`config.mk`:
```
export PLATFORM = asap7
export DESIGN_NAME = mem_arbiter_flat
export DESIGN_NICKNAME = d
export VERILOG_FILES = /design/src/rtl/mem_arbiter_if.sv /design/src/rtl/mem_arbiter.sv /design/src/flat_wrapper.sv
export SDC_FILE = /design/constraint.sdc
export NUM_CORES = 1
export LEC_CHECK = 0
export BUFFER_PORTS_ARGS = -buffer_cell BUFx2_ASAP7_75t_R
export CORE_UTILIZATION = 35
export CORNER = BC
export CTS_BUF_LIST = BUFx8_ASAP7_75t_R BUFx16f_ASAP7_75t_R
export DETAILED_ROUTE_END_ITERATION = 12
export GPL_TIMING_DRIVEN = 0
export PLACE_DENSITY = 0.76
export SKIP_LAST_GASP = 1
export SLEW_MARGIN = 30
export SYNTH_ARGS = -nofsm -noshare
export SYNTH_HDL_FRONTEND = slang
export SYNTH_SLANG_ARGS = --single-unit
```
`constraint.sdc`:
```
# times in ps, capacitances in fF
create_clock -name clk -period 205 [get_ports clk]
set_clock_uncertainty 5 [all_clocks]
set_input_delay 10.25 -clock clk [delete_from_list [all_inputs] [get_ports clk]]
set_output_delay 10.25 -clock clk [all_outputs]
set_load 0.5 [all_outputs]
```
`src/rtl/mem_arbiter_if.sv`:
```
// Shared types and the request/response/memory bundle between clients and the arbiter.
// The slave modport is the arbiter side; the master modport is the client/memory side.
package Types;
  typedef logic [31:0] addr_t;
  typedef logic [31:0] op_t;
endpackage

interface mem_arbiter_if;
  import Types::*;

  logic [1:0] req_valid;
  logic [1:0] req_ready;
  addr_t      req_addr0;
  addr_t      req_addr1;
  logic [1:0] req_we;
  op_t        req_wdata0;
  op_t        req_wdata1;
  logic [1:0] resp_valid;
  logic [1:0] resp_ready;
  op_t        resp_rdata;
  addr_t      mem_addr;
  logic       mem_enable_write;
  op_t        mem_write_data;
  op_t        mem_read_out;

  modport slave (
    input  req_valid, req_addr0, req_addr1, req_we, req_wdata0, req_wdata1, resp_ready,
    input  mem_read_out,
    output req_ready, resp_valid, resp_rdata, mem_addr, mem_enable_write, mem_write_data
  );

  modport master (
    output req_valid, req_addr0, req_addr1, req_we, req_wdata0, req_wdata1, resp_ready,
    output mem_read_out,
    input  req_ready, resp_valid, resp_rdata, mem_addr, mem_enable_write, mem_write_data
  );
endinterface

```
`src/rtl/mem_arbiter.sv`:
```
// Two-port (fetch / load-store) arbiter in front of a single-port memory with a one-cycle
// read latency; at most one read is outstanding and its data is held until consumed.
module mem_arbiter
  import Types::*;
#(
  parameter int unsigned FIXED_PRIO = 0
) (
  input logic          clk,
  input logic          rst_n,
  mem_arbiter_if.slave bus
);

  typedef enum logic [1:0] {StIdle, StResp, StHold} state_e;

  state_e state_q, state_d;
  logic   owner_q, owner_d;
  logic   last_q, last_d;
  op_t    hold_q, hold_d;

  logic issue_ok;
  logic grant;
  logic gnt_port;
  logic owner_ack;

  always_comb begin
    owner_ack = bus.resp_ready[owner_q];
    // A new issue in StResp is only safe when the current data leaves this cycle.
    issue_ok  = rst_n && ((state_q == StIdle) || ((state_q == StResp) && owner_ack));

    case (bus.req_valid)
      2'b01:   gnt_port = 1'b0;
      2'b10:   gnt_port = 1'b1;
      2'b11:   gnt_port = (FIXED_PRIO != 0) ? 1'b0 : ~last_q;
      default: gnt_port = 1'b0;
    endcase
    grant = issue_ok && (|bus.req_valid);

    bus.req_ready        = '0;
    bus.mem_addr         = '0;
    bus.mem_enable_write = 1'b0;
    bus.mem_write_data   = '0;
    if (grant) begin
      bus.req_ready[gnt_port] = 1'b1;
      bus.mem_addr            = gnt_port ? bus.req_addr1 : bus.req_addr0;
      bus.mem_enable_write    = bus.req_we[gnt_port];
      bus.mem_write_data      = gnt_port ? bus.req_wdata1 : bus.req_wdata0;
    end

    bus.resp_valid = '0;
    bus.resp_rdata = '0;
    if (rst_n && (state_q != StIdle)) begin
      bus.resp_valid[owner_q] = 1'b1;
      bus.resp_rdata          = (state_q == StResp) ? bus.mem_read_out : hold_q;
    end
  end

  always_comb begin
    state_d = state_q;
    owner_d = owner_q;
    last_d  = last_q;
    hold_d  = hold_q;

    case (state_q)
      StIdle: state_d = StIdle;
      StResp: begin
        if (owner_ack) begin
          state_d = StIdle;
        end else begin
          hold_d  = bus.mem_read_out;
          state_d = StHold;
        end
      end
      StHold: if (owner_ack) state_d = StIdle;
      default: state_d = StIdle;
    endcase

    if (grant) begin
      last_d = gnt_port;
      if (!bus.req_we[gnt_port]) begin
        state_d = StResp;
        owner_d = gnt_port;
      end
    end
  end

  always_ff @(posedge clk) begin
    if (!rst_n) begin
      state_q <= StIdle;
      owner_q <= 1'b0;
      last_q  <= 1'b1;
      hold_q  <= '0;
    end else begin
      state_q <= state_d;
      owner_q <= owner_d;
      last_q  <= last_d;
      hold_q  <= hold_d;
    end
  end

endmodule
```
`src/flat_wrapper.sv`:
```
// flat-port wrapper written by rule: the top's interface ports become plain ports
module mem_arbiter_flat import Types::*;
#(
  parameter int unsigned FIXED_PRIO = 0
)
  (clk, rst_n, bus_req_valid, bus_req_addr0, bus_req_addr1, bus_req_we, bus_req_wdata0, bus_req_wdata1, bus_resp_ready, bus_mem_read_out, bus_req_ready, bus_resp_valid, bus_resp_rdata, bus_mem_addr, bus_mem_enable_write, bus_mem_write_data);
  mem_arbiter_if bus_i ();
  input logic clk;
  input logic rst_n;
  input wire logic [$bits(bus_i.req_valid)-1:0] bus_req_valid;
  input wire logic [$bits(bus_i.req_addr0)-1:0] bus_req_addr0;
  input wire logic [$bits(bus_i.req_addr1)-1:0] bus_req_addr1;
  input wire logic [$bits(bus_i.req_we)-1:0] bus_req_we;
  input wire logic [$bits(bus_i.req_wdata0)-1:0] bus_req_wdata0;
  input wire logic [$bits(bus_i.req_wdata1)-1:0] bus_req_wdata1;
  input wire logic [$bits(bus_i.resp_ready)-1:0] bus_resp_ready;
  input wire logic [$bits(bus_i.mem_read_out)-1:0] bus_mem_read_out;
  output wire logic [$bits(bus_i.req_ready)-1:0] bus_req_ready;
  output wire logic [$bits(bus_i.resp_valid)-1:0] bus_resp_valid;
  output wire logic [$bits(bus_i.resp_rdata)-1:0] bus_resp_rdata;
  output wire logic [$bits(bus_i.mem_addr)-1:0] bus_mem_addr;
  output wire logic [$bits(bus_i.mem_enable_write)-1:0] bus_mem_enable_write;
  output wire logic [$bits(bus_i.mem_write_data)-1:0] bus_mem_write_data;
  assign bus_i.req_valid = bus_req_valid;
  assign bus_i.req_addr0 = bus_req_addr0;
  assign bus_i.req_addr1 = bus_req_addr1;
  assign bus_i.req_we = bus_req_we;
  assign bus_i.req_wdata0 = bus_req_wdata0;
  assign bus_i.req_wdata1 = bus_req_wdata1;
  assign bus_i.resp_ready = bus_resp_ready;
  assign bus_i.mem_read_out = bus_mem_read_out;
  assign bus_req_ready = bus_i.req_ready;
  assign bus_resp_valid = bus_i.resp_valid;
  assign bus_resp_rdata = bus_i.resp_rdata;
  assign bus_mem_addr = bus_i.mem_addr;
  assign bus_mem_enable_write = bus_i.mem_enable_write;
  assign bus_mem_write_data = bus_i.mem_write_data;
  mem_arbiter #(.FIXED_PRIO(FIXED_PRIO)) u_core (.clk(clk), .rst_n(rst_n), .bus(bus_i));
endmodule
```
`asap7_excerpts/config.mk`:
```
# From asap7/config.mk (excerpt)
# The design's config.mk overrides what is set with ?=.
export DONT_USE_CELLS          = *x1p*_ASAP7* *xp*_ASAP7*
export DONT_USE_CELLS          += SDF* ICG*
export MIN_ROUTING_LAYER       ?= M2
export MIN_CLK_ROUTING_LAYER   ?= M4
export MAX_ROUTING_LAYER       ?= M7
```
`asap7_excerpts/tech.lef`:
```
# From asap7/lef/asap7_tech_1x_201209.lef (excerpt)
LAYER M1
  TYPE ROUTING ;
  DIRECTION VERTICAL ;
  PITCH 0.036 ;
  WIDTH 0.018 ;
END M1
LAYER M2
  TYPE ROUTING ;
  DIRECTION HORIZONTAL ;
  WIDTH 0.018 ;
  PITCH 0.045 0.036 ;
END M2
LAYER M3
  TYPE ROUTING ;
  DIRECTION VERTICAL ;
  PITCH 0.036 ;
  WIDTH 0.018 ;
END M3
LAYER M4
  TYPE ROUTING ;
  DIRECTION HORIZONTAL ;
  PITCH 0.048 ;
  WIDTH 0.024 ;
END M4
LAYER M5
  TYPE ROUTING ;
  DIRECTION VERTICAL ;
  PITCH 0.048 ;
  WIDTH 0.024 ;
END M5
LAYER M6
  TYPE ROUTING ;
  DIRECTION HORIZONTAL ;
  PITCH 0.064 ;
  WIDTH 0.032 ;
END M6
LAYER M7
  TYPE ROUTING ;
  DIRECTION VERTICAL ;
  PITCH 0.064 ;
  WIDTH 0.032 ;
  TYPE ROUTING ;
  DIRECTION VERTICAL ;
END M7
# From asap7/lef/asap7sc7p5t_28_R_1x_220121a.lef (excerpt)
SITE asap7sc7p5t
  CLASS CORE ;
  SIZE 0.054 BY 0.270 ;
END asap7sc7p5t
```
`asap7_excerpts/setRC.tcl`:
```
# From asap7/setRC.tcl (excerpt)
# kohm/um and fF/um, for estimates until the routed wires are extracted.
set_layer_rc -layer M2 -resistance 4.62311E-02 -capacitance 1.84542E-01
set_layer_rc -layer M3 -resistance 3.63251E-02 -capacitance 1.53955E-01
set_layer_rc -layer M4 -resistance 2.03083E-02 -capacitance 1.89434E-01
set_layer_rc -layer M5 -resistance 1.93005E-02 -capacitance 1.71593E-01
set_layer_rc -layer M6 -resistance 1.18619E-02 -capacitance 1.76146E-01
set_layer_rc -layer M7 -resistance 1.25311E-02 -capacitance 1.47030E-01
set_wire_rc -signal -resistance 3.23151E-02 -capacitance 1.73323E-01
set_wire_rc -clock -resistance 5.13971E-02 -capacitance 1.44549E-01
```
`asap7_excerpts/cells.lib`:
```
/* An excerpt, not the whole library; the values are those that the flow read. It holds, for a
   selection of cell families, the type with the most instances after synthesis (run 1). Some cells
   of the worst setup path after synthesis (run 1) are included. Delay tables are given for some
   arcs of that path, cut to the rows and columns near its slews and loads. Where several tables fit
   an arc's edges, the slowest sets its delay; tables that set no delay on this path are left out.
   The other tables are samples, cut to their first index points. Units and nominal conditions, the
   same in each file, are given once. Everything else is left out. */
/* asap7/lib/NLDM/asap7sc7p5t_AO_RVT_FF_nldm_211120.lib.gz */
library (asap7sc7p5t_AO_RVT_FF_nldm_211120) {
  delay_model : table_lookup;
  capacitive_load_unit (1,ff);
  leakage_power_unit : "1pW";
  time_unit : "1ps";
  voltage_unit : "1V";
  nom_temperature : 0;
  nom_voltage : 0.77;
  operating_conditions (PVT_0P77V_0C) {
    process : 1;
    temperature : 0;
    voltage : 0.77;
  }
  cell (AO22x2_ASAP7_75t_R) {
    area : 0.1458;
    leakage_power () {
      value : 123.291;
    }
    pin (Y) {
      direction : output;
      function : "(A1 * A2) + (B1 * B2)";
      max_capacitance : 92.16;
    }
    pin (A1) {
      direction : input;
      capacitance : 0.572704;
    }
    pin (A2) {
      direction : input;
      capacitance : 0.622443;
    }
    pin (B1) {
      direction : input;
      capacitance : 0.609381;
    }
    pin (B2) {
      direction : input;
      capacitance : 0.648766;
    }
  }
}
/* asap7/lib/NLDM/asap7sc7p5t_INVBUF_RVT_FF_nldm_220122.lib.gz */
library (asap7sc7p5t_INVBUF_RVT_FF_nldm_211120) {
  lu_table_template (delay_template_7x7_x1) {
    variable_1 : input_net_transition;
    variable_2 : total_output_net_capacitance;
  }
  cell (BUFx2_ASAP7_75t_R) {
    area : 0.0729;
    pin (Y) {
      direction : output;
      function : "A";
      max_capacitance : 92.16;
      timing () {
        related_pin : "A";
        timing_sense : positive_unate;
        timing_type : combinational;
        cell_fall (delay_template_7x7_x1) {
          index_1 ("10, 20");
          index_2 ("5.76, 11.52, 23.04");
          values ( \
            "21.0313, 27.9712, 41.4448", \
            "24.1683, 31.066, 44.5322" \
          );
        }
      }
    }
    pin (A) {
      direction : input;
      capacitance : 0.577042;
    }
  }
  cell (INVx1_ASAP7_75t_R) {
    area : 0.04374;
    leakage_power () {
      value : 32.6162;
    }
    pin (Y) {
      direction : output;
      function : "!A";
      max_capacitance : 46.08;
    }
    pin (A) {
      direction : input;
      capacitance : 0.683716;
    }
  }
}
/* asap7/lib/NLDM/asap7sc7p5t_OA_RVT_FF_nldm_211120.lib.gz */
library (asap7sc7p5t_OA_RVT_FF_nldm_211120) {
  lu_table_template (delay_template_7x7_x1) {
    variable_1 : input_net_transition;
    variable_2 : total_output_net_capacitance;
  }
  power_lut_template (power_template_7x7_x1) {
    variable_1 : input_transition_time;
    variable_2 : total_output_net_capacitance;
  }
  cell (OA211x2_ASAP7_75t_R) {
    area : 0.11664;
    leakage_power () {
      value : 109.87;
    }
    pin (Y) {
      direction : output;
      function : "(A1 * B * C) + (A2 * B * C)";
      max_capacitance : 92.16;
      timing () {
        related_pin : "B";
        timing_sense : positive_unate;
        timing_type : combinational;
        when : "(A1 * A2 * C)";
        cell_fall (delay_template_7x7_x1) {
          index_1 ("5, 10");
          index_2 ("1.44, 2.88, 5.76");
          values ( \
            "25.5709, 28.4498, 33.0229", \
            "27.1545, 30.0301, 34.6137" \
          );
        }
      }
      internal_power () {
        related_pin : "C";
        when : "(!A1 * A2 * B)";
        rise_power (power_template_7x7_x1) {
          index_1 ("5, 10");
          index_2 ("1.44, 2.88, 5.76");
          values ( \
            "0.241871, 0.248194, 0.257926", \
            "0.239628, 0.245737, 0.255553" \
          );
        }
      }
    }
    pin (A1) {
      direction : input;
      capacitance : 0.541166;
    }
    pin (A2) {
      direction : input;
      capacitance : 0.570419;
    }
    pin (B) {
      direction : input;
      capacitance : 0.437017;
    }
    pin (C) {
      direction : input;
      capacitance : 0.447261;
    }
  }
}
/* asap7/lib/NLDM/asap7sc7p5t_SIMPLE_RVT_FF_nldm_211120.lib.gz */
library (asap7sc7p5t_SIMPLE_RVT_FF_nldm_250407) {
  lu_table_template (delay_template_7x7) {
    variable_1 : input_net_transition;
    variable_2 : total_output_net_capacitance;
  }
  cell (NAND2x1_ASAP7_75t_R) {
    area : 0.08748;
    pin (Y) {
      direction : output;
      function : "(!A) + (!B)";
      max_capacitance : 46.08;
      timing () {
        related_pin : "B";
        timing_sense : negative_unate;
        timing_type : combinational;
        cell_fall (delay_template_7x7) {
          index_1 ("20, 40");
          index_2 ("0.72, 1.44");
          values ( \
            "7.52647, 9.95867", \
            "9.01385, 12.2779" \
          );
        }
      }
    }
    pin (A) {
      direction : input;
      capacitance : 1.07898;
    }
    pin (B) {
      direction : input;
      capacitance : 1.08055;
    }
  }
  cell (OR3x1_ASAP7_75t_R) {
    area : 0.08748;
    pin (Y) {
      direction : output;
      function : "(A) + (B) + (C)";
      max_capacitance : 46.08;
      timing () {
        related_pin : "C";
        timing_sense : positive_unate;
        timing_type : combinational;
        cell_fall (delay_template_7x7) {
          index_1 ("10, 20");
          index_2 ("0.72, 1.44");
          values ( \
            "20.6325, 23.1986", \
            "22.3352, 24.8895" \
          );
        }
      }
    }
    pin (A) {
      direction : input;
      capacitance : 0.653695;
    }
    pin (B) {
      direction : input;
      capacitance : 0.613187;
    }
    pin (C) {
      direction : input;
      capacitance : 0.646268;
    }
  }
}
/* asap7/lib/NLDM/asap7sc7p5t_SEQ_RVT_FF_nldm_220123.lib */
library (asap7sc7p5t_SEQ_RVT_FF_nldm_220123) {
  power_lut_template (passive_power_template_7x1) {
    variable_1 : input_transition_time;
  }
  cell (DFFHQNx1_ASAP7_75t_R) {
    area : 0.2916;
    leakage_power () {
      value : 150.698;
    }
    pin (QN) {
      direction : output;
      function : "IQN";
      max_capacitance : 46.08;
    }
    pin (CLK) {
      direction : input;
      capacitance : 0.52201;
      internal_power () {
        when : "(!D * !QN)";
        fall_power (passive_power_template_7x1) {
          index_1 ("5, 10, 20");
          values ( \
            "0.729938, 0.724046, 0.718802" \
          );
        }
      }
    }
    pin (D) {
      direction : input;
      capacitance : 0.62135;
    }
    ff (IQN,IQNN) {
      clocked_on : "CLK";
      next_state : "!D";
    }
  }
}
```
After elaboration in Yosys (flattened, before gate mapping)
Index checks and enable logic that the tools add are counted.

storage, ports and cells
  memory bits (writable) = 0
  register bits after elaboration = 36
  bits in latches = 0
  output and inout port bits = 101
  memories = 0
  memory bits (read-only) = 0
  input bits = 168
  word-level logic and storage cells = 50

cells by class
  magnitude comparators = 4
  shift-type cells = 0
  divide/modulo/power cells = 0
  reductions and logical operators = 12
  eq/ne operators = 4
  mux-type cells = 23
  bitwise gates (word level) = 3
  multiply operators = 0
  add/subtract/negate cells = 0

operator list
  kind                count
  $mux 32             6
  $mux 2              6
  $mux 1              7
  $eq 2x2->1 const B  3
  $logic_and 1x1->1   6
  $lt 1x2->1 const B  2
  $pmux 2 s2          1
  $reduce_and 2->1    2
  $not 1->1           3
  $demux 1 s1         2
  $eq 2x1->1 const B  1
  $ge 1x1->1 const B  2
  $logic_not 2->1     1
  $pmux 1 s2          1
  $reduce_bool 2->1   1
  $reduce_or 2->1     1
  $logic_or 1x1->1    1

Depth between registers and ports, before layout
Gate-level depths: netlist (run 1).

  word-level depth = 7
  depth in mapped cells = 7
  gate-level depth less buffers = 4

Worst setup path after synthesis (run 1)
No wires, ideal clock.

  path kind = register to register
  start = register u_core.state_q[0]
  end = register u_core.hold_q[14]
  arrival time = 168.2 ps
  clock period less this slack = 183.3 ps
  required time = 189.9 ps
  cell stages (with the launch flop) = 7
  path slack = 21.7 ps
  buffers on the path = 2
  library setup time = 10.1 ps
  cell sequence = DFFHQNx1 -> INVx2 -> NAND2x1 -> BUFx2 -> BUFx2 -> OR3x1 -> OA211x2

on the way
  word-level cells in the longest chain between the ends = 2

RTL lines
  element                            line               source
  from (decl)                        mem_arbiter.sv:15  state_e state_q, state_d;
  from (signal assigned)             mem_arbiter.sv:88  state_q <= StIdle;
  from (signal assigned)             mem_arbiter.sv:93  state_q <= state_d;
  $eq 2x1->1                         mem_arbiter.sv:63  case (state_q)
  $reduce_and 2->1 (no source line)  --
  to (signal assigned)               mem_arbiter.sv:96  hold_q <= hold_d;
  to (decl)                          mem_arbiter.sv:18  op_t hold_q, hold_d;

Every way passes these cells.
A chain may end at the register's enable or synchronous reset.

Worst setup path after layout (run 1)
  start = register u_core.state_q[1]
  end = output port bus_mem_write_data[29]

on the way
  word-level cells in the longest chain between the ends = 6
  elaborated cells on any way between the ends = 7
  those cells by class = eq/ne (1); mux (1); reduce/logical (5)

RTL lines
  element              line                source
  $eq 2x1->1           mem_arbiter.sv:28   issue_ok = rst_n && ((state_q == StIdle) || ((state_q == StResp) && owner_ack));
  $logic_and 1x1->1    mem_arbiter.sv:28
  $logic_or 1x1->1 *   mem_arbiter.sv:28
  $logic_and 1x1->1 *  mem_arbiter.sv:28
  $logic_and 1x1->1 *  mem_arbiter.sv:36   grant = issue_ok && (|bus.req_valid);
  $mux 32 *            mem_arbiter.sv:42   if (grant) begin
  to (decl)            flat_wrapper.sv:23  output wire logic [$bits(bus_i.mem_write_data)-1:0] bus_mem_write_data;

Every way passes the cells marked *; elsewhere a longest branch is shown, timed or not.

Use of the excerpt's cells after synthesis (run 1)
cells by type
  cell                           count  area of all instances (um^2)
  OA211x2                        71     8.281
  AO22x2                         50     7.290
  INVx1                          38     1.662
  DFFHQNx1                       36     10.498
  OR3x1                          33     2.887
  BUFx2                          27     1.968
  NAND2x1                        1      0.087
  types not in the excerpt (14)  76     8.311
  all cells                      332    40.984

Worst setup path after synthesis (run 1), arc by arc
No wires, ideal clock.

launch
  path kind = register to register
  launch clock arrival = 0.0 ps

arc by arc
  cell      arc        transitions   slew at the input (ps)  fanout  output load (fF)  arc delay (ps)
  DFFHQNx1  CLK to QN  rise to fall  0.0                     7       5.66              48.6
  INVx2     A to Y     fall to rise  37.8                    6       4.08              17.0
  NAND2x1   B to Y     rise to fall  20.9                    2       1.15              9.1
  BUFx2     A to Y     fall to fall  11.7                    10      6.78              22.8
  BUFx2     A to Y     fall to fall  19.8                    10      6.46              24.9
  OR3x1     C to Y     fall to fall  19.1                    1       0.43              21.2
  OA211x2   B to Y     fall to fall  7.2                     1       0.62              24.6

end of the path
  arrival time = 168.2 ps
  required time = 189.9 ps
  path slack = 21.7 ps

==> results.md, run 1 <==
- Outcome: finished, violations left
- Failing checks: negative setup slack
- PnR worst setup slack: -30.6 ps
- Row count: 39
- Largest net degree at the start of global routing: 16
- DRT Wirelength: 1640 microns
- Via density: 6.91
- Setup CP Type: reg2out
- # setup viols final: 64
- Final net count: 796
- Design area: 67.5 sq um
- Maximum vdd drop: 5.61 mV
- DRT iter0 DRCs: 59
- HP Class: in2reg
- Ys Warns: 1
- Fmax achieved: 4240 MHz
- CP endpoint kind: output pin
- Worst EP arrival: 220 ps
- Post-synthesis cell type count: 21
- Number of vias in the routed layout: 4888
- FILL cells: 587
- WL/cell: 2.32 microns
- Startpoint Class: flop
- Share of cells above drive strength 1: 0.742
- Most common cell after layout, fill and taps aside: BUFx2
- Tcrit/Tclk final: 1.15
- Gpl congestion: 0.580
- Post-DP Area: 62.8 sq um
- Initial Util: 0.362
- Cell Area, Synth: 41.0 sq um
- Comb power frac: 0.397
- Global-route wire length before repair: 2330 microns
- Clock Power Share: 0.289
- Leakage: 46.0 nW
- Area delta synth->final: 64.6%
- Reg-to-reg critical path endpoint: u_core.hold_q[4]
- Final Hold Fails: 0
- Core area: 113 sq um
- Unrepaired setup endpoints after global routing: true
- Die height: 12.8 microns
- Antenna-violating nets left: 0
- Final Non-Filler Cells: 707
- Flop pwr share: 0.314
- N_diodes: 0
- Worst Max-Slew Pin Slew: 50.4 ps
- Hold slack final: 4.20 ps
- Register bit count reported by yosys: 36
- Die area: 164 sq um
- Worst Setup SP: u_core.state_q[1]
- Vias in the first global route: 4620
- CTS tree: done
- Cells on worst reg2reg path: 6
- Post-route DRC: 0
- Max-slew violations: 0
- Clock-pin slew on the worst setup and hold paths: 11 ps
- All-layer global routing usage: 0.110
- I/O Buffers: 268
- Maxcap violations: 0
- Clk root buf: BUFx8
- Min-delay src: rst_n
- Mapped Cells: 332
- Required time worst endpoint: 190 ps
- P_sw: 247 uW
- Commonest cells after routing, fill and taps aside: 276 x BUFx2, 71 x OA211x2, 50 x AO22x2
- Ports: 269
- Register area share after synthesis: 0.256
- DP Wirelength: 1330 microns
- Remaining global-route overflow: 0
- Pwr dens: 14000 nW/um^2
- Capture point of the worst path: bus_mem_write_data[29]
- Cts bufs inserted: 5
- Slew headroom: 0.842
- Clk Latency, worst-skew pair: 36 ps
- Syn Nets: 500
- Sw frac: 0.262
- Flop2flop setup slack: 11 ps
- Die Wd: 12.8 microns
- Fin crit period: 236 ps
- CTS Sinks: 36
- Total Power: 944 uW
- H-tree Lvls: 2
- CTS Buffer Depth: 2
- Avg Inst Size Synth: 0.123 sq um
- Int Pwr: 697 uW
- Worst reg2reg path startpoint: u_core.owner_q
- Critical path peak fanout: 5
- Number of iterations in the first detailed-routing pass: 4
- Post-Place Cells: 678
## through the flow
| step | worst slack [ps] | setup TNS, ps | util |
|---|---|---|---|
| 2_1_floorplan | 21.7 | 0 | - |
| 3_3_place_gp | -2.73 | -3.34 | 0.555 |
| 3_5_place_dp | -5.36 | -40.5 | 0.555 |
| 4_1_cts | -36.2 | -1996 | 0.576 |
| 5_1_grt | -37.7 | -2122 | 0.596 |
| 6_report | -30.6 | -1685 | 0.596 |
## power groups by stage
stage / combinational, mW / clock, mW / sequential (mW)
2_1_floorplan: 0.192 / 0 / 0.304
3_3_place_gp: 0.339 / 0 / 0.305
3_5_place_dp: 0.342 / 0 / 0.305
4_1_cts: 0.353 / 0.273 / 0.297
5_1_grt: 0.390 / 0.283 / 0.297
6_report: 0.375 / 0.273 / 0.297
## cells by family after synthesis
logic type	share of synthesized area
AOI/OAI and AO/OA	0.515
buffers and inverters	0.138
and+or+nand+nor	0.0914
DFF	0.256
## flip-flops by register name, summed over array words and instances, names as in the netlist
name	flops
u_core.hold_q	32
u_core.state_q	2
u_core.last_q	1
u_core.owner_q	1
## final cells by class
cell class / count / area [sq um] / share of cell area
multi-input cells: 217 / 25.0 / 0.370
plain buffers: 37 / 4.52 / 0.0670
repair buffers: 292 / 22.0 / 0.327
clock inverters: 1 / 0.0437 / 0.000648
inverters: 39 / 1.74 / 0.0257
well taps: 78 / 2.27 / 0.0337
flip-flops and latches: 36 / 10.5 / 0.156
clock buffers: 7 / 1.37 / 0.0203
## synthesized netlist by cell type
| cell | n | area share |
|---|---|---|
| BUFx4f | 1 | 0.0028 |
| AOI21x1 | 1 | 0.0028 |
| BUFx6f | 12 | 0.043 |
| OA211x2 | 71 | 0.20 |
| NOR3x1 | 2 | 0.0078 |
| OR3x1 | 33 | 0.070 |
| BUFx2 | 27 | 0.048 |
| INVx2 | 1 | 0.0014 |
| AO21x1 | 34 | 0.073 |
| NAND2x1 | 1 | 0.0021 |
| OA21x2 | 3 | 0.0075 |
| OR4x1 | 1 | 0.0025 |
| OAI21x1 | 1 | 0.0028 |
| INVx1 | 38 | 0.041 |
| AND2x2 | 3 | 0.0064 |
| DFFHQNx1 | 36 | 0.26 |
| AO22x1 | 14 | 0.045 |
| BUFx3 | 1 | 0.0021 |
| AO22x2 | 50 | 0.18 |
| NOR2x1 | 1 | 0.0021 |
| AOI211x1 | 1 | 0.0043 |
## how the worst min path moves through the flow
| stage | to | depth (start not counted) |
|---|---|---|
| floorplan | u_core.last_q | 2 |
| global placement | u_core.state_q[0] | 3 |
| detailed placement | u_core.state_q[0] | 3 |
| CTS | u_core.hold_q[29] | 3 |
| global route | u_core.hold_q[3] | 3 |
| finish | u_core.hold_q[21] | 2 |
## worst max-delay path: stages (launching register included)
cell and delay, ps:
DFFHQNx1 37, BUFx6f 16, OA211x2 28, OA211x2 33, BUFx6f 19, BUFx12f 15
AO22x2 20, BUFx3 13
## per-layer routing
| layer | wire length, microns | vias to the layer above | track usage |
|---|---|---|---|
| M7 | 0 | - | 0 |
| M6 | 0 | 0 | 0 |
| M5 | 155 | 0 | 0.0609 |
| M4 | 246 | 155 | 0.0520 |
| M3 | 720 | 472 | 0.211 |
| M2 | 515 | 2404 | 0.220 |
| M1 | - | 1857 | - |
## timing repair
action / in CTS / in global routing
cloned: 0 / 9
setup buffers: 9 / 5
setup endpoints to repair: 97 / 127
gates resized for setup: 8 / 41
pin swaps: 1 / 9
endpoints found under the hold margin: 2 / 0
hold buffers: 2 / 0
No activity file was read; power rests on OpenSTA's default activity.
==> run 2: changes to the inputs <==
CORE_UTILIZATION = 30   (was 35)
PLACE_DENSITY = 0.68   (was 0.76)
SKIP_LAST_GASP = unset   (was 1)
==> results.md, run 2 (same netlist as run 1, synthesis figures left out) <==
- Maxcap violations: 0
- Clk root buf: BUFx8
- Largest net degree at the start of global routing: 18
- Core Util, Final: 0.515
- N_diodes: 0
- Slew headroom: 0.844
- CTS Sinks: 36
- Initial Util: 0.311
- Cts bufs inserted: 5
- H-tree Lvls: 2
- M4 wire length: 196 microns
- Most common cell after layout, fill and taps aside: BUFx2
- Die height: 13.7 microns
- Worst Max-Slew Pin Slew: 49.8 ps
- Maximum vdd drop: 4.32 mV
- Final Non-Filler Cells: 708
- Post-Place Cells: 684
- Tcrit/Tclk final: 1.14
- # setup viols final: 64
- Clk Latency, worst-skew pair: 36 ps
- Wire length on M2: 585 microns
- Routed M3 length: 752 microns
- Placement Setup Slack: -1.40 ps
- Area delta synth->final: 65.5%
- Unrepaired setup endpoints after global routing: true
- I/O Buffers: 268
- CTS Buffer Depth: 2
- Required time worst endpoint: 190 ps
- Max FFs per register: 32
- Vias in the first global route: 4672
- Share of cells above drive strength 1: 0.744
- Startpoint Class: flop
- Antenna-violating nets left: 0
- Gpl congestion: 0.641
- Post-route DRC: 0
- HP Class: in2reg
- Failing checks: negative setup slack
- CTS tree: done
- Max-slew violations: 0
- Ports: 269
- PnR worst setup slack: -27.7 ps
- Remaining global-route overflow: 0
- DRT iter0 DRCs: 71
- Pwr dens: 13400 nW/um^2
- Via density: 6.93
- Leakage: 46.8 nW
- Clock-pin slew on the worst setup and hold paths: 12 ps
- Hold slack final: 4.48 ps
- FILL cells: 672
- Largest registers: u_core.hold_q x32, u_core.state_q x2
- WL/cell: 2.32 microns
- Setup CP Type: reg2out
- Global-route wire length before repair: 2460 microns
- Fmax achieved: 4300 MHz
- Worst EP arrival: 217 ps
- Die area: 187 sq um
- Die Wd: 13.7 microns
- Number of iterations in the first detailed-routing pass: 3
- Outcome: finished, violations left
- Final net count: 791
- DP Wirelength: 1320 microns
- Core area: 132 sq um
- All-layer global routing usage: 0.100
- Critical path peak fanout: 10
- Fin crit period: 233 ps
- Largest Register: u_core.hold_q
- CP endpoint kind: output pin
- Row count: 42
- Final Hold Fails: 0
- Commonest cells after routing, fill and taps aside: 227 x BUFx2, 74 x BUFx3, 71 x OA211x2
- DRT Wirelength: 1640 microns
- Number of vias in the routed layout: 4903
run 2: cell count changes in the layout (fill, tap and decap cells not counted), moves of 2 or more:
cell,previous run,this run
BUFx2,276,227
BUFx4f,6,2
AO22x1,14,12
BUFx6f,13,16
AO22x2,50,52
BUFx3,29,74
run 2: timing repair:
item / in CTS / in global routing
gates cloned: 5 / 3
resized for setup: 84 / 21
setup buffers: 6 / 5
setup endpoints to repair: 97 / 127
endpoints found under the hold margin: 2 / 0
hold buffers: 2 / 0
pin swaps: 32 / 8
run 2: metrics by stage:
| step | setup TNS, ps | total power [mW] | cell area (sq um) |
|---|---|---|---|
| detailed placement | -6.12 | 0.647 | 63.0 |
| floorplan | 0 | 0.496 | 41.0 |
| finish | -1560 | 0.909 | 67.8 |
| global route | -1991 | 0.932 | 67.8 |
| CTS | -2161 | 0.902 | 67.0 |
| global placement | 0 | 0.645 | 63.0 |
run 2: routing by layer:
metal	share of wire	vias up	global-route usage
M1	-	1847	-
M2	0.36	2495	0.206
M3	0.46	436	0.199
M4	0.12	123	0.0435
M5	0.065	2	0.0423
M6	0	0	0
M7	0	-	0
run 2: where the power goes:
group	internal, mW	switching (mW)	leakage (nW)
clock network	0.134	0.0943	0.946
registers	0.291	0.00607	5.91
logic	0.238	0.146	40.0
total	0.663	0.247	46.8
run 2: cell type report:
cell class / instances / area (sq um) / share of cell area
Clock buffer: 6 / 1.05 / 0.0155
Multi-Input combinational cell: 217 / 25.1 / 0.370
Sequential cell: 36 / 10.5 / 0.155
Tap cell: 84 / 2.45 / 0.0361
Clock inverter: 2 / 0.0875 / 0.00129
Buffer: 37 / 4.46 / 0.0658
Timing Repair Buffer: 287 / 22.4 / 0.331
Inverter: 39 / 1.75 / 0.0258
run 2: worst paths after layout:
path / startpoint / endpoint / slack [ps] / cells after the start
setup / recovery: u_core.owner_q / bus_mem_addr[8] / -28 / 7
hold / removal: bus_mem_read_out[30] / u_core.hold_q[30] / 4 / 3
setup reg to reg: u_core.owner_q / u_core.hold_q[13] / 7 / 6
hold reg to reg: u_core.hold_q[28] / u_core.hold_q[28] / 47 / 2
run 2: critical path: stages (launching register included):
cell and delay (ps):
DFFHQNx1 43, AND2x2 21, AO21x2 20, OA211x2 28
BUFx3 20, BUFx12f 15, AO22x2 18, BUFx2 14
==> run 3: changes to the inputs <==
ABC_AREA = 1   (was unset)
PLACE_DENSITY = 0.66   (was 0.68)
==> results.md, run 3 <==
- WP depth: 8
- Slew headroom: 0.844
- Startpoint Class: flop
- Hold slack final: 3.50 ps
- Post-DP Area: 69.7 sq um
- Number of iterations in the first detailed-routing pass: 4
- Hold depth: 4
- Critical path peak fanout: 9
- Largest Register: u_core.hold_q
- Maxcap violations: 0
- Fmax achieved: 4300 MHz
- Crit path cell chain: NAND2x1 > AOI21x1 > NOR2x2 > NAND2x2 > BUFx12f > BUFx12f > OAI22x1 > BUFx2
- Yosys top cell area share: 0.221
- Largest net degree at the start of global routing: 13
- Clk root buf: BUFx8
- Share of cells above drive strength 1: 0.608
- Worst reg2reg path startpoint: u_core.owner_q
- Remaining global-route overflow: 0
- Register bit count reported by yosys: 36
- Routed M3 length: 732 microns
- Antenna-violating nets left: 0
- Gpl congestion: 0.568
- Cts bufs inserted: 5
- Adder-Cell Fraction of Synth Area: 0
- Row count: 46
- Global-route wire length before repair: 2460 microns
- Slowest stage delay, CP: 51 ps
- CTS tree: done
- Initial Util: 0.305
- Design area: 82.4 sq um
- Simple-gate share of the synthesized area: 0.102
- Final Non-Filler Cells: 904
- DRT iter0 DRCs: 64
- Hold EP: u_core.last_q
- Commonest cells after routing, fill and taps aside: 265 x BUFx2, 137 x INVx1, 101 x BUFx3
- FILL cells: 788
- Crit path buffers/inverters: 3
- Vias in the first global route: 5321
- CTS Buffer Depth: 2
- Mapped Cells: 434
- Post-route DRC: 0
- Register area share after synthesis: 0.221
- DRT Wirelength: 1650 microns
- PnR worst setup slack: -27.4 ps
- N_diodes: 0
- I/O Buffers: 268
- Largest family of logic cells by synthesized area: compound AO/OA/AOI/OAI gates
- CP most frequent cell: BUFx12f
- CTS Sinks: 36
- Core area: 156 sq um
- Worst Max-Slew Pin Slew: 50.0 ps
- Syn Nets: 602
- Fin crit period: 232 ps
- Worst Setup SP: u_core.owner_q
- Maximum vdd drop: 5.49 mV
- Die height: 14.6 microns
- Critical path's top delay family: flip-flops
- Min-delay src: rst_n
- Worst EP arrival: 217 ps
- Main flop type after synthesis: DFFHQNx1
- Reg-to-reg critical path endpoint: u_core.last_q
- Leakage: 56.4 nW
- Final Hold Fails: 0
- Clk Latency, worst-skew pair: 36 ps
- WL/cell: 1.82 microns
- Die Wd: 14.6 microns
- M4 wire length: 223 microns
- Via density: 5.98
- Post-Place Cells: 794
- Cells on worst reg2reg path: 8
- Most common library cells after synthesis: 140 x INVx1, 64 x OAI22x1, 39 x NAND2x1
- Cell Area, Synth: 47.5 sq um
- Unrepaired setup endpoints after global routing: true
- Xor-xnor portion of the synthesized cell area: 0
- Setup CP Type: reg2out
- HP Class: in2reg
- Failing checks: negative setup slack
- Max FFs per register: 32
- Wire length on M2: 560 microns
- DP Wirelength: 1270 microns
- Die area: 213 sq um
- # setup viols final: 100
- Area delta synth->final: 73.4%
- Outcome: finished, violations left
- Clock-pin slew on the worst setup and hold paths: 12 ps
- Avg Inst Size Synth: 0.109 sq um
- CP max-delay cell: DFFHQNx2
- Area contributors post-synth: DFFHQNx1 22%, OAI22x1 20%, INVx1 13%
- Most common cell after layout, fill and taps aside: BUFx2
- Ports: 269
- CP endpoint kind: output pin
- Max-slew violations: 0
- Synth area leader: DFFHQNx1
- Pwr dens: 12700 nW/um^2
- Ys Warns: 1
- Flop2flop setup slack: 15 ps
- Largest registers: u_core.hold_q x32, u_core.state_q x2
- Post-synthesis cell type count: 21
- Number of vias in the routed layout: 5402
- Required time worst endpoint: 190 ps
- All-layer global routing usage: 0.0871
- H-tree Lvls: 2
- Compound-Gate Fraction of Synth Area: 0.449
- Asr flop ratio synth: 0
- Tcrit/Tclk final: 1.13
- Final net count: 979
- Top-count cell post-synth: INVx1
- Placement Setup Slack: -1.36 ps
[run 3: worst reg2reg max path, delay by kind of cell (launching register included)]
| family | cells | stage delay (ps) |
|---|---|---|
| DFF | 1 | 51 |
| buffers and inverters | 3 | 56 |
| AOI/OAI and AO/OA | 1 | 15 |
| and+or+nand+nor | 4 | 57 |
[run 3: cell families (layout without fill, tap and decap cells)]
group / count (synthesis) / after routing
AOI/OAI and AO/OA: 171 / 171
and+or+nand+nor: 51 / 51
buffers and inverters: 176 / 554
DFF: 36 / 36
[run 3: timing repair]
item | in CTS | in global routing
setup endpoints to repair | 98 | 98
resized for setup | 101 | 47
cloned | 5 | 10
endpoints found under the hold margin | 36 | 0
hold buffers | 69 | 0
pin swaps | 22 | 23
setup buffers | 15 | 3
[run 3: power breakdown]
part	switching [mW]	internal, mW	leakage, nW	total (mW)
combinational	0.203	0.276	49.4	0.479
sequential	0.0154	0.291	5.91	0.306
clock	0.103	0.158	1.17	0.261
total	0.322	0.725	56.4	1.05
[run 3: worst max path at each step]
stage | end | slack, ps
after global routing | bus_mem_addr[24] | -35
after detailed placement | bus_mem_addr[19] | -1
after floorplan | u_core.last_q | 27
final | bus_mem_addr[19] | -27
after CTS | bus_mem_addr[19] | -26
after global placement | bus_mem_addr[19] | -0.4
[run 3: layout make-up]
| class | instances | area (sq um) | share of cell area |
|---|---|---|---|
| clock buffers | 6 | 1.20 | 0.0145 |
| plain buffers | 34 | 5.58 | 0.0678 |
| flip-flops and latches | 36 | 10.5 | 0.128 |
| well taps | 92 | 2.68 | 0.0326 |
| inverters | 142 | 6.31 | 0.0766 |
| clock inverters | 2 | 0.131 | 0.00159 |
| repair buffers | 370 | 29.7 | 0.360 |
| multi-input cells | 222 | 26.3 | 0.319 |
[run 3: metal layers]
| metal | part of all wire | global-route usage |
|---|---|---|
| M6 | 0 | 0 |
| M7 | 0 | 0 |
| M5 | 0.081 | 0.0353 |
| M3 | 0.44 | 0.177 |
| M2 | 0.34 | 0.176 |
| M4 | 0.14 | 0.0368 |
[run 3: stage by stage]
stage,total power [mW],TNS [ps],util
finish,1.05,-2013,0.530
global route,1.07,-2701,0.530
CTS,1.02,-1658,0.515
detailed placement,0.697,-6.61,0.448
global placement,0.693,-0.376,0.448
floorplan,0.545,0,-
